==> src/rtl/decode_issue_ctrl.sv <==
// Decode issue controller: one-entry hold register, 16-entry register scoreboard,
// in-flight write limit. Optional writeback bypass: DECODE_ISSUE_WB_BYPASS_EN.
module decode_issue_ctrl #(
  parameter int unsigned MAX_INFLIGHT = 4
) (
  input  logic        clk,
  input  logic        rst,
  input  logic        fetch_valid,
  output logic        fetch_ready,
  input  logic [63:0] fetch_inst,
  output logic [63:0] dec_inst,
  input  logic [3:0]  dec_raddr1,
  input  logic [3:0]  dec_raddr2,
  input  logic [3:0]  dec_waddr,
  input  logic        dec_wen,
  input  logic        dec_imm_sel,
  output logic        issue_valid,
  input  logic        issue_ready,
  input  logic        wb_valid,
  input  logic [3:0]  wb_addr,
  input  logic        flush,
  output logic [15:0] busy,
  output logic [3:0]  inflight_cnt,
  output logic [31:0] stall_cnt,
  output logic        wb_err
);
  localparam int unsigned NREG = 16;
  localparam int unsigned CW   = 4;

  typedef enum logic {EMPTY = 1'b0, FULL = 1'b1} state_t;

  state_t          state, state_nxt;
  logic [NREG-1:0] wb_onehot, set_onehot, clr_onehot, busy_chk;
  logic [CW-1:0]   cnt_chk;
  logic            haz, issue_fire, accept, wb_hit;

  assign wb_onehot = wb_valid ? (NREG'(1) << wb_addr) : '0;
  assign wb_hit    = |(wb_onehot & busy);

  // Register view used for the hazard check; bypass lets a retiring write unblock now
`ifdef DECODE_ISSUE_WB_BYPASS_EN
  assign busy_chk = busy & ~wb_onehot;
  assign cnt_chk  = inflight_cnt - CW'(wb_hit);
`else
  assign busy_chk = busy;
  assign cnt_chk  = inflight_cnt;
`endif

  // busy[0] is never set, so register 0 cannot raise a field hazard
  assign haz = busy_chk[dec_raddr1]
             | (~dec_imm_sel & busy_chk[dec_raddr2])
             | (dec_wen & busy_chk[dec_waddr])
             | (dec_wen & (cnt_chk == CW'(MAX_INFLIGHT)));

  // Hold-register FSM
  always_ff @(posedge clk) begin
    if (!rst) state <= EMPTY;
    else      state <= state_nxt;
  end

  always_comb begin
    state_nxt   = state;
    issue_valid = 1'b0;
    fetch_ready = 1'b0;
    issue_valid = (state == FULL) & ~haz & ~flush;
    fetch_ready = ~flush & ((state == EMPTY) | (issue_valid & issue_ready));
    if (flush)                            state_nxt = EMPTY;
    else if (fetch_valid & fetch_ready)   state_nxt = FULL;
    else if (issue_valid & issue_ready)   state_nxt = EMPTY;
  end

  assign issue_fire = issue_valid & issue_ready;
  assign accept     = fetch_valid & fetch_ready;

  // New writer's set is applied after the retiring clear, so set wins on a collision
  assign set_onehot = (issue_fire & dec_wen & (dec_waddr != 4'd0)) ? (NREG'(1) << dec_waddr) : '0;
  assign clr_onehot = wb_onehot & busy;

  always_ff @(posedge clk) begin
    if (!rst) begin
      dec_inst     <= '0;
      busy         <= '0;
      inflight_cnt <= '0;
      stall_cnt    <= '0;
      wb_err       <= 1'b0;
    end else begin
      if (accept) dec_inst <= fetch_inst;
      busy         <= (busy & ~clr_onehot) | set_onehot;
      inflight_cnt <= inflight_cnt + CW'(|set_onehot) - CW'(|clr_onehot);
      if (wb_valid & (wb_addr != 4'd0) & ~busy[wb_addr]) wb_err <= 1'b1;
      if ((state == FULL) & ~flush & ~issue_valid & (stall_cnt != '1))
        stall_cnt <= stall_cnt + 32'd1;
    end
  end
endmodule

==> config.mk <==
export PLATFORM = asap7
export DESIGN_NAME = decode_issue_ctrl
export DESIGN_NICKNAME = d
export VERILOG_FILES = /design/src/rtl/decode_issue_ctrl.sv
export SDC_FILE = /design/constraint.sdc
export NUM_CORES = 1
export LEC_CHECK = 0
export ABC_AREA = 0
export BUFFER_PORTS_ARGS = -buffer_cell BUFx4_ASAP7_75t_R
export CAP_MARGIN = 20
export CORE_UTILIZATION = 49
export CORNER = TC
export CTS_BUF_LIST = BUFx4_ASAP7_75t_R BUFx8_ASAP7_75t_R
export DETAILED_ROUTE_END_ITERATION = 7
export HOLD_SLACK_MARGIN = 6.0
export PLACE_DENSITY = 0.89
export SETUP_SLACK_MARGIN = 30.0
export SLEW_MARGIN = 20
export SYNTH_ARGS = -nofsm -noshare
export SYNTH_HDL_FRONTEND = slang
export SYNTH_SLANG_ARGS = --single-unit
==> constraint.sdc <==
# times in ps, capacitances in fF
create_clock -name clk -period 380 [get_ports clk]
set_input_delay 19 -clock clk [delete_from_list [all_inputs] [get_ports clk]]
set_output_delay 19 -clock clk [all_outputs]
set_load 2 [all_outputs]
==> results of run 1 <==
[placed cells by master (no fill, tap or decap), types with 2 or more instances in the layout]
cell type,n
OR4x1,16
NOR2x1,19
INVx1,133
AND4x1,4
BUFx2,140
BUFx3,99
BUFx6f,45
DFFHQNx1,118
INVx4,2
AOI211x1,10
OA21x2,19
AO31x2,2
NOR3x1,3
OAI21x1,10
OA211x2,93
NAND2x1,35
AND2x2,26
BUFx12f,12
AO21x1,113
OR5x1,5
BUFx8,18
INVx5,3
OR3x1,27
OR2x2,5
INVx3,3
AND2x4,3
AO32x1,4
BUFx4,205
AOI21x1,20
AND3x1,18
AO222x2,2
XNOR2x2,3
NAND2x2,4
INVx2,6
[worst paths after layout]
path	startpoint	endpoint	slack, ps	depth (start not counted)
worst max-delay path	busy[5]	inflight_cnt[2]	-32	14
worst min-delay path	fetch_valid	state	10	5
worst min register to register	wb_err	wb_err	68	2
worst max register to register	busy[5]	inflight_cnt[2]	-32	14
[worst reg2reg max path, delay by kind of cell, from the launching register on]
family                     cells  stage delay (ps)
and+or+nand+nor                6              106
AOI/OAI and AO/OA              2               71
adders and majority gates      1               25
xor gates and xnor gates       2               70
DFF                            1               63
buffers and inverters          3               64
[layout make-up]
type,count,area (µm²)
Tap cell,100,2.92
Timing Repair Buffer,501,49.5
Sequential cell,118,34.4
Clock buffer,19,3.25
Fill cell,729,37.9
Multi-Input combinational cell,453,47.3
Clock inverter,13,1.60
Inverter,137,6.05
[registers in the layout, summed over array words and instances, names as in the netlist]
| name | cells |
|---|---|
| wb_err | 1 |
| stall_cnt | 32 |
| inflight_cnt | 4 |
| state | 1 |
| dec_inst | 64 |
| busy | 16 |
[metal layers]
| metal | wire (µm) | global-route usage, % | vias to the layer above |
|---|---|---|---|
| M1 | - | - | 3551 |
| M5 | 105 | 3.75 | 0 |
| M6 | 0 | 0 | 0 |
| M4 | 385 | 4.28 | 118 |
| M2 | 973 | 30.8 | 4873 |
| M7 | 0 | 0 | - |
| M3 | 1520 | 31.5 | 847 |
[cell families after synthesis]
family	synth area share [%]
AOI/OAI and AO/OA	33.1
xor gates and xnor gates	0.531
adders and majority gates	0.225
buffers and inverters	10.8
DFF	37.9
and+or+nand+nor	17.4
[power by group through the flow]
stage / Sequential, µW / Clock (µW) / Combinational, µW
floorplan: 405 / 0 / 112
global placement: 405 / 0 / 178
detailed placement: 406 / 0 / 179
CTS: 393 / 351 / 226
global route: 394 / 364 / 243
finish: 394 / 353 / 235
[metrics by stage]
stage                     setup TNS, ps  utilization (%)  worst slack (ps)  total power (µW)  cells
after floorplan                    -836                -             -38.2               517    757
after global placement            -38.6             65.6             -33.7               583   1110
after detailed placement          -43.0             65.6             -37.5               585   1110
after CTS                         -1702             78.5             -30.0               971   1334
after global routing              -3352             79.3             -42.1              1000   1341
final                             -2261             79.3             -31.9               982   1341
[repair_timing]
item / CTS / global route
endpoints found under the hold margin: 77 / 0
gates resized for setup: 99 / 12
hold buffers: 140 / 0
pin swaps: 68 / 61
setup buffers: 30 / 6
setup endpoints to repair: 108 / 116
cloned: 22 / 1
==> flow_results.org, run 1 <==
** Die
- Count of boundary I/O pins :: 207
- Die outline area :: ~240 µm²
- The initialized floorplan defines 50 standard-cell rows.
- Measured along the x axis, the die boundary spans around 16 µm.
- The floorplan step defined a core boundary enclosing 183 µm².
- Once the floorplan was initialized, standard cells occupied between 40 and 50% of the core.
- Height of the die :: around 16 µm

** Logic synthesis
- Most used DFF post-synth :: DFFHQNx1
- Sequential elements use 37.9% of the synthesized area.
- Sorting the synthesized cells by how often they occur yields 137 x INVx1, 118 x DFFHQNx1, 114 x AO21x1, 93 x OA211x2, 46 x BUFx2.
- In this run, synthesis produced a sequential element count of 118.
- Top cells by area in the synthesized netlist :: DFFHQNx1 38%, OA211x2 12%, AO21x1 11%
- For this run, the number of Yosys warnings is 1.
- INVx1 is the most common cell in the netlist.
- After synthesis, the netlist uses 33 different library cells.
- Top cell type's share of synthesized area :: between 30% and 40%
- Async set-or-reset flop fraction in the synthesized netlist :: 0%
- The number of nets handed over by synthesis was around 850.
- In this run the mean area of a mapped cell was between 0.1 and 0.15 µm².
- Area leader, netlist :: DFFHQNx1
- Synthesis handed over a netlist of between 700 and 800 instances.
- Netlist area before placement :: 90.7 µm²

** Timing
- Fmax :: 2.43 GHz
- Max-slew violations :: 0
- At the pin with the least slew margin, the transition time is approximately 130 ps.
- Share of the clock period used by the worst path :: 108%
- Setup violations remaining at the end of the flow were counted as roughly 110.
- In the post-route analysis, the smallest setup slack over all paths is -31.9 ps.
- The clock arrives with 4.88 ps of skew.
- Hold timing on the final database bottoms out at a slack of between 9 and 10 ps.
- The routed design could run at a clock period as short as 412 ps.
- Headroom to the max-slew limit :: 58.5%
- Final Hold Fails :: 0
- Setup repair after global routing could not meet its margin everywhere.

** Setup path
- Gate family responsible for the most delay along the worst path :: simple AND/OR/NAND/NOR gates
- For the worst setup path, the data arrival time is 475 ps.
- For this run, the slowest stage of the critical path takes about 63 ps.
- The worst setup path is launched from a flop.
- Bufs and invs on worst path :: 3
- The critical path goes through NAND2x1 > OA211x2 > OR3x1 > AO32x1 > BUFx3 > NOR3x1 > BUFx3 > BUFx6f > NAND2x2 > AND2x4 > FAx1 > XNOR2x2 > XNOR2x2 > AND2x2.
- Among all stages on the critical path, the largest delay is contributed by DFFHQNx1.
- The critical path in this run is classified as flop to flop.
- The worst setup path is captured at a flop.
- Worst endpoint required time :: 443 ps
- Maximum net fanout on the critical path :: 4

** Clock network
- Clock-pin slew was measured on the worst setup and hold paths at between 15 and 20 ps.
- Total CTS buffers :: 17
- Number of levels the H-tree was split into :: 4
- At the later pin of the worst-skew pair, clock insertion delay measures roughly 77 ps.
- Root buffer cell :: BUFx4
- The clock passes through at most 2 buffers.
- Clock tree from TritonCTS :: done
- Sink count of the clock tree :: 118

** Drt
- Vias per cell :: about 7
- For this block, the initial DRC count from the detailed router was ~250.
- Total via count after detailed routing :: ~9400
- Dividing the detail-routed wire length by the instance count gives 2.23 µm.
- DR DRC count :: 0
- In this run the remaining antenna-violating nets after routing total 0.
- Count of TritonRoute iterations in the first routing pass :: 4
- Final WL :: between 2 and 3 mm

** Power
- Pwr per Cell Area :: around 6800 mW/mm²
- Per report_power, the clock group accounts for roughly 36% of the total.
- Net switching is between 20% and 30% of the power.
- The internal power of the cells totals 707 µW.
- Across the VDD grid, the largest voltage drop is 3.86 mV.
- Sequential group share of total power :: between 40% and 50%
- Pleak :: about 0.16 µW
- Total net switching power :: ~270 µW
- In this run, the combinational gates consume a little under a quarter of the power.

** Final layout
- Post-synthesis to final-layout area growth :: 60.0%
- Ratio of cells with drive above 1 in the final layout :: 56.5%
- For this run, the post-layout net count is between 1000 and 1500.
- After routing the design area is ~150 µm².
- The repair_antennas step left the layout with diodes totalling 0.

** Global route
- Global routing used 14.5% of the available tracks across all layers.
- Via count of the first global-routing pass :: roughly 9000
- The first global-routing pass estimated around 4.5 mm of wire.
- Pin count of the biggest net entering global routing :: 65
- The total overflow left after global routing is 0.

** Place
- Routability cong. :: roughly 0.56
- The placed instances occupy a cell area of 120 µm².
- # port buffers :: 206
- Once detailed placement completed, the half-perimeter wirelength came to around 1.8 mm.

** Run status
- Run status :: finished with violations
- Failing checks :: setup timing

** Min path
- Min-Delay Path Class :: input port to flop

** Run
- Number of violations of the max-capacitance limit :: 0
No activity file was read; power rests on OpenSTA's default activity.
==> run 2: changes to the inputs <==
Settings changed: CORE_MARGIN set to 3, CTS_CLUSTER_DIAMETER set to 50.
==> flow_results.org, run 2 (synthesis results as in run 1) <==
** Drt
- The average wire length per cell after detail routing was 2.65 µm (+19%).
- First-iteration detailed-routing DRC count :: 230 (-6.9%)
- The via-per-instance ratio came to 7.18 (+2.6%).
- The total number of vias was 9502 (+1.2%).
- DR DRC count :: 0 (unchanged)
- The wire length reported by the detailed router came to 3.50 mm (+17%).
- Count of TritonRoute iterations in the first routing pass :: 4 (unchanged)
- Antenna viol nets, final :: 0 (unchanged)

** Final layout
- The ratio of cells with drive above 1 in the final layout was 56.0% (-0.49 points).
- Count of inserted antenna diode cells :: 0 (unchanged)
- The largest registers in the layout are dec_inst: 64 flops, stall_cnt: 32 flops, busy: 16 flops.
- Leaving out fill and tap cells, the most frequent cell in the layout is BUFx4.
- In the layout the commonest cells are 206 x BUFx4, 141 x BUFx2, 133 x INVx1.
- Largest register FFs :: 64 (unchanged)
- The number of fill cells was 705 (-3.3%).
- The total area of multi-input combinational cells came to 46.9 µm² (-0.92%).
- Post-synthesis to final-layout area growth :: 57.6%
- Counting flops per register, the top entry is dec_inst.
- Area taken by flip-flops and latches :: 34.4 µm² (unchanged)
- The number of nets in the finished design was 1301 (-1.2%).

** Die
- The number of placement rows came to 49 (-2.0%).
- The area of the placeable core came to 179 µm² (-2.0%).
- The total die area came to 384 µm² (+58%).
- Count of boundary I/O pins :: 207 (unchanged)
- Height of the die :: 19.6 µm (+26%)
- Starting Density :: 50.6% (+1.0 points)
- The width of the die came to 19.6 µm (+26%).

** Global route
- The maximum number of pins on one net before global-route repair came to 66 (+1.5%).
- M3 GRT Util :: 20.3% (-11 points)
- Grt peak-use layer :: M2
- The M4 usage was 5.12% (+0.84 points).
- The wire length of the first global-routing pass was 4.98 mm (+9.6%).
- Overall overflow remaining after global route :: 0 (unchanged)
- M2 routing resource usage after global routing :: 21.3% (-9.5 points)
- The number of global-route vias before repair came to 8750 (-2.4%).
- The total global-route track usage was 10.2% (-4.3 points).

** Setup path
- The highest net fanout along the worst path was 5 (+1).
- The worst setup path is launched from a flop.
- The number of cells on the worst reg-to-reg path is 13 (-1).
- Crit Reg-Reg Startpoint :: busy[11]
- The data required time of the worst path was 450 ps (+7 ps).
- The data arrival time of the worst path is 480 ps (+5 ps).
- Worst Setup End Kind :: flop
- In this run the critical register-to-register path is captured at dec_inst[33].
- Class of the most critical setup path :: flop to flop
- Reg-to-reg setup timing slack :: -30 ps (+2 ps)

** Min path
- Worst min-delay path endpoint :: busy[2]
- The tightest min-delay check is of the input port to flop type.
- Hold Path Depth :: 5 (unchanged)
- Hold Startpoint :: dec_waddr[2]

** Timing
- The final worst slack was -29.6 ps (+2.31 ps).
- The final hold violation count was 0 (unchanged).
- The maximum frequency from static timing analysis was 2.44 GHz (+0.56%).
- Max-slew violations :: 0 (unchanged)
- Final-report setup violation count :: 92 (-14%)
- Actual slew at the worst max-slew pin :: 95.6 ps (-37.1 ps)
- Worst Skew :: 6.21 ps (+1.33 ps)
- Tightest hold margin :: 10.4 ps (+0.759 ps)
- Total negative slack for setup checks :: -1344 ps (+917 ps)
- Setup repair after global routing could not meet its margin everywhere.
- The final period demand of the worst path came to 410 ps (-2.31 ps).
- Headroom to the max-slew limit :: 70.1% (+12 points)
- Share of the clock period used by the worst path :: 108% (-0.61 points)

** Clock network
- The later-pin clock latency in the skew report came to 79 ps (+2 ps).
- The number of buffers between clock root and the deepest sink was 2 (unchanged).
- Root buffer cell :: BUFx4
- The clock input transition at the sequential cells of the worst setup and hold paths was 17 ps (about the same).
- Total CTS buffers :: 17 (unchanged)
- Sink count of the clock tree :: 118 (unchanged)
- The total number of H-tree levels was 4 (unchanged).
- TritonCTS built the clock tree.

** Run status
- The flow ran to the end, but the final reports show violations.
- The checks that failed: setup timing.

** Power
- The total power per unit cell area is 6910 mW/mm² (+2.0%).
- Max VDD drop :: 3.38 mV (-13%)
- Pleak :: 0.160 µW (-2.9%)

** Place
- Routability cong. :: 0.544 (-3.3%)
- The count of port buffers added during placement came to 206 (unchanged).
- Sum of net half-perimeters after detailed placement :: 2.24 mm (+26%)

** Run
- Number of violations of the max-capacitance limit :: 0 (unchanged)
==> run 2: changes by cell type in the layout (fill, tap and decap cells not counted), sizes merged <==
cell   change
INV        -1
BUF       -14
NAND2      -1
==> run 2: cell type report <==
class | instances | area share [%]
Clock buffer | 20 | 2.40
Clock inverter | 12 | 1.08
Sequential cell | 118 | 24.1
Timing Repair Buffer | 486 | 33.4
Multi-Input combinational cell | 452 | 32.8
Tap cell | 98 | 2.00
Inverter | 137 | 4.23
==> run 2: critical path: stages (launching register included) <==
cell,delay [ps]
DFFHQNx1,68
NAND2x1,13
OA211x2,37
OR3x1,30
AO32x1,32
BUFx3,21
NOR3x1,16
BUFx3,25
AO31x2,27
BUFx6f,24
NAND2x2,21
BUFx6f,32
BUFx6f,20
OA211x2,33
==> run 2: report_power, final <==
group / internal, µW / total [µW] / switching (µW) / leakage, µW
logic: 135 / 233 / 98.0 / 0.127
registers: 388 / 394 / 6.33 / 0.0262
clock network: 189 / 360 / 170 / 0.00601
==> run 2: worst max-delay path by stage <==
stage,end,from,slack [ps]
final,dec_inst[33],busy[11],-30
after global routing,fetch_ready,busy[5],-38
after CTS,inflight_cnt[2],busy[5],-25
after detailed placement,inflight_cnt[2],busy[5],-32
after global placement,inflight_cnt[2],busy[5],-29
after floorplan,inflight_cnt[2],busy[15],-38
==> run 2: metal layers <==
metal	part of all wire (%)	wire [µm]	vias up
M6	0.029	1	0
M4	16	553	119
M2	32	1130	4957
M5	4.5	159	2
M1	-	-	3519
M7	0	0	-
M3	47	1660	905
==> run 2: through the flow <==
step / total power (µW) / instances / instance area [µm²] / setup slack [ps] / util [%]
6_report: 987 / 1323 / 143 / -29.6 / 79.7
5_1_grt: 1010 / 1323 / 143 / -37.8 / 79.7
4_1_cts: 971 / 1307 / 140 / -24.6 / 77.9
3_5_place_dp: 588 / 1114 / 121 / -32.4 / 67.3
3_3_place_gp: 586 / 1114 / 121 / -29.4 / 67.3
2_1_floorplan: 517 / 757 / 91.9 / -38.2 / -
==> run 2: what timing repair did <==
action                                  CTS  global route
pin swaps                                43            38
setup buffers                            12             7
cloned                                    9             8
gates resized for setup                  40            33
hold buffers                            140             1
endpoints found under the setup margin  109           115
hold endpoints to repair                 76             1
==> run 3: changes to the inputs <==
--- a/config.mk
+++ b/config.mk
@@ -17,5 +17,5 @@
 export HOLD_SLACK_MARGIN = 6.0
 export PLACE_DENSITY = 0.89
-export SETUP_SLACK_MARGIN = 30.0
+export SETUP_SLACK_MARGIN = 15.0
 export SLEW_MARGIN = 20
 export SYNTH_ARGS = -nofsm -noshare
==> constraint.sdc (replaced) <==
# times in ps, capacitances in fF
create_clock -name clk -period 380 [get_ports clk]
set_input_delay 76 -clock clk [delete_from_list [all_inputs] [get_ports clk]]
set_output_delay 76 -clock clk [all_outputs]
set_load 2 [all_outputs]
==> flow_results.org, run 3 (synthesis results as in run 1) <==
** Timing
- The number of failing setup endpoints in the final timing report was 114 (+24%).
- Tightest hold margin :: 17.2 ps (+6.82 ps)
- Total negative slack for setup checks :: -3431 ps (-2087 ps)
- The headroom to the max-slew limit came to 68.5% (-1.6 points).
- The share of the clock period used by the worst path came to 119% (+11 points).
- The maximum frequency from static timing analysis is 2.21 GHz (-9.5%).
- The slew of the pin with the lowest slew margin is 101 ps (+5.19 ps).
- The final worst slack is -72.8 ps (-43.2 ps).
- Setup repair after global routing could not meet its margin everywhere.
- Worst Skew :: 4.83 ps (-1.38 ps)
- Max-slew violations :: 0 (unchanged)
- Shortest clock period the worst path allows after layout :: 453 ps (+43.2 ps)
- The final hold violation count was 0 (unchanged).

** Setup path
- CP Cell Sequence :: BUFx3 > AND2x2 > AO21x1 > AO222x2 > NOR2x2 > NOR3x2 > BUFx6f > AO31x2 > AND2x4 > BUFx6f
- Gate family responsible for the most delay along the worst path :: compound AO/OA/AOI/OAI gates
- The combined buffer and inverter count along the critical path is 3 (-2).
- The highest net fanout along the worst path is 3 (-2).
- The data arrival time of the worst path is 377 ps (-103 ps).
- Worst Setup End Kind :: output pin
- Worst path most repeated cell :: BUFx6f
- The slowest stage of the critical path is the DFFHQNx1 cell.
- CP Launch Type :: flop
- The largest incremental delay on the critical path is 68 ps (about the same).
- Worst endpoint required time :: 304 ps (-146 ps)
- The setup path with the least slack is of type flop to output pin.

** Power
- The share of total power in the clock network is 36.6% (+0.2 points).
- The combinational cell fraction of total power is 22.0% (-1.6 points).
- The share of total power consumed by net switching came to 27.3% (-0.56 points).
- The cell leakage power is 0.156 µW (-2.0%).
- Sequential group share of total power :: 41.3% (+1.3 points)
- Pwr per Cell Area :: 7010 mW/mm² (+1.5%)
- The maximum VDD drop is 3.61 mV (+7.0%).
- The total design power is 952 µW (-3.6%).
- The internal portion of total power is 692 µW (-2.8%).
- Total net switching power :: 260 µW (-5.5%)

** Clock network
- TritonCTS built the clock tree.
- Max Buffers Root-to-Sink :: 2 (unchanged)
- Number of levels the H-tree was split into :: 4 (unchanged)
- Total CTS buffers :: 17 (unchanged)
- Sink count of the clock tree :: 118 (unchanged)
- Root buffer cell :: BUFx4
- The later-pin clock latency in the skew report is 77 ps (about the same).
- The clock input transition at the sequential cells of the worst setup and hold paths is 17 ps (about the same).
- The quantity of hold-fixing buffers added after cts came to 0 (-100%).

** Die
- Count of boundary I/O pins :: 207 (unchanged)
- Die Wd :: 19.6 µm (unchanged)
- The total die area was 384 µm² (unchanged).
- The vertical extent of the die came to 19.6 µm (unchanged).
- Number of rows in the core area :: 49 (unchanged)
- Core Area :: 179 µm² (unchanged)
- The initial core utilization was 50.6% (unchanged).

** Run status
- The run finished, with violations left.
- Failing checks :: setup timing

** Place
- The placer's final routability congestion estimate was 0.542 (-0.42%).
- The placed wire-length estimate after detailed placement was 2.20 mm (-1.6%).
- # port buffers :: 206 (unchanged)
- Worst setup timing slack at the placement stage :: -85.7 ps (-53.3 ps)

** Drt
- First-iteration detailed-routing DRC count :: 276 (+20%)
- Antenna viol nets, final :: 0 (unchanged)
- Final WL :: 2.99 mm (-15%)
- The detailed-route DRC error count came to 0 (unchanged).
- The via-per-instance ratio came to 7.12 (-0.87%).
- Total via count after detailed routing :: 8665 (-8.8%)
- Routed length per placed instance :: 2.46 µm (-7.1%)
- Count of TritonRoute iterations in the first routing pass :: 4 (unchanged)

** Final layout
- Leaving out fill and tap cells, the most frequent cell in the layout is BUFx4.
- Nets@finish :: 1195 (-8.1%)
- Most used cells in the layout excluding fill and tap cells :: 205 x BUFx4, 134 x INVx1, 122 x BUFx3
- Largest registers :: dec_inst: 64 flops, stall_cnt: 32 flops, busy: 16 flops
- Register with the most flip-flops :: dec_inst
- The number of fill cells was 808 (+15%).
- Compared with the post-synthesis result, the final layout area differs by 49.8%.
- The diode insertion count for antenna repair was 0 (unchanged).
- The number of flip-flops under the largest register name came to 64 (unchanged).
- Ratio of cells with drive above 1 in the final layout :: 51.7% (-4.3 points)

** Min path
- Min-Delay Path Class :: input port to flop

** Global route
- Global routing usage summed across all routing layers :: 8.96% (-1.2 points)
- Pin count of the biggest net entering global routing :: 53 (-20%)
- Via count of the first global-routing pass :: 7927 (-9.4%)
- The total global routing overflow is 0 (unchanged).
- Global-route wire length before repair :: 4.40 mm (-12%)

** Run
- Number of violations of the max-capacitance limit :: 0 (unchanged)
run 3: cell count changes in the layout (fill, tap and decap cells not counted), moves of 2 or more:
cell,before,now
BUFx2,141,1
BUFx3,93,122
BUFx6f,34,40
NAND2x1,32,35
AND2x2,28,26
AND2x4,1,3
NAND2x2,6,4
NOR3x1,4,2
NOR3x2,0,2
run 3: what timing repair did:
action                     4_1_cts  5_1_grt
setup buffers                   22       24
gates cloned                    14        4
resized for setup               50       45
setup endpoints to repair      104      114
pin swaps                       32       41
run 3: worst paths after layout:
kind	from	endpoint	slack, ps	cells after the start
max reg2reg	busy[11]	inflight_cnt[2]	-60	13
min	flush	state	17	2
max	busy[5]	fetch_ready	-73	10
min reg2reg	wb_err	wb_err	69	2
run 3: worst register-to-register path, stage delays in order, from the launching register on:
cell      delay [ps]
DFFHQNx1          68
BUFx3             28
NAND2x1           11
OA211x2           37
OA31x2            24
AO21x2            26
BUFx6f            19
OR3x1             31
OA21x2            29
OR3x1             35
FAx1              28
XNOR2x2           41
XNOR2x2           28
AND2x2            19
run 3: per-layer routing:
metal,routed length (µm),GRT usage [%],share of wire [%]
M7,0,0,0
M6,0,0,0
M5,206,4.08,6.9
M4,455,5.02,15
M3,1320,16.3,44
M2,1010,18.6,34
run 3: power by group through the flow:
stage,Combinational [µW],Clock (µW),Sequential (µW)
finish,210,349,393
global route,219,363,393
CTS,198,350,394
detailed placement,184,0,406
global placement,183,0,405
floorplan,115,0,405
run 3: layout make-up:
type | instances | area [µm²] | share of cell area (%)
multi-input cells | 453 | 47.3 | 34.8
flip-flops and latches | 118 | 34.4 | 25.3
clock inverters | 13 | 1.40 | 1.03
repair buffers | 379 | 40.5 | 29.9
well taps | 98 | 2.86 | 2.10
inverters | 137 | 6.05 | 4.46
clock buffers | 19 | 3.25 | 2.39
run 3: stage by stage:
step	utilization, %	area, µm²	instances
after global placement	68.0	122	1127
after CTS	73.4	132	1195
after global routing	75.7	136	1217
final	75.7	136	1217
after floorplan	-	92.7	757
after detailed placement	68.0	122	1127
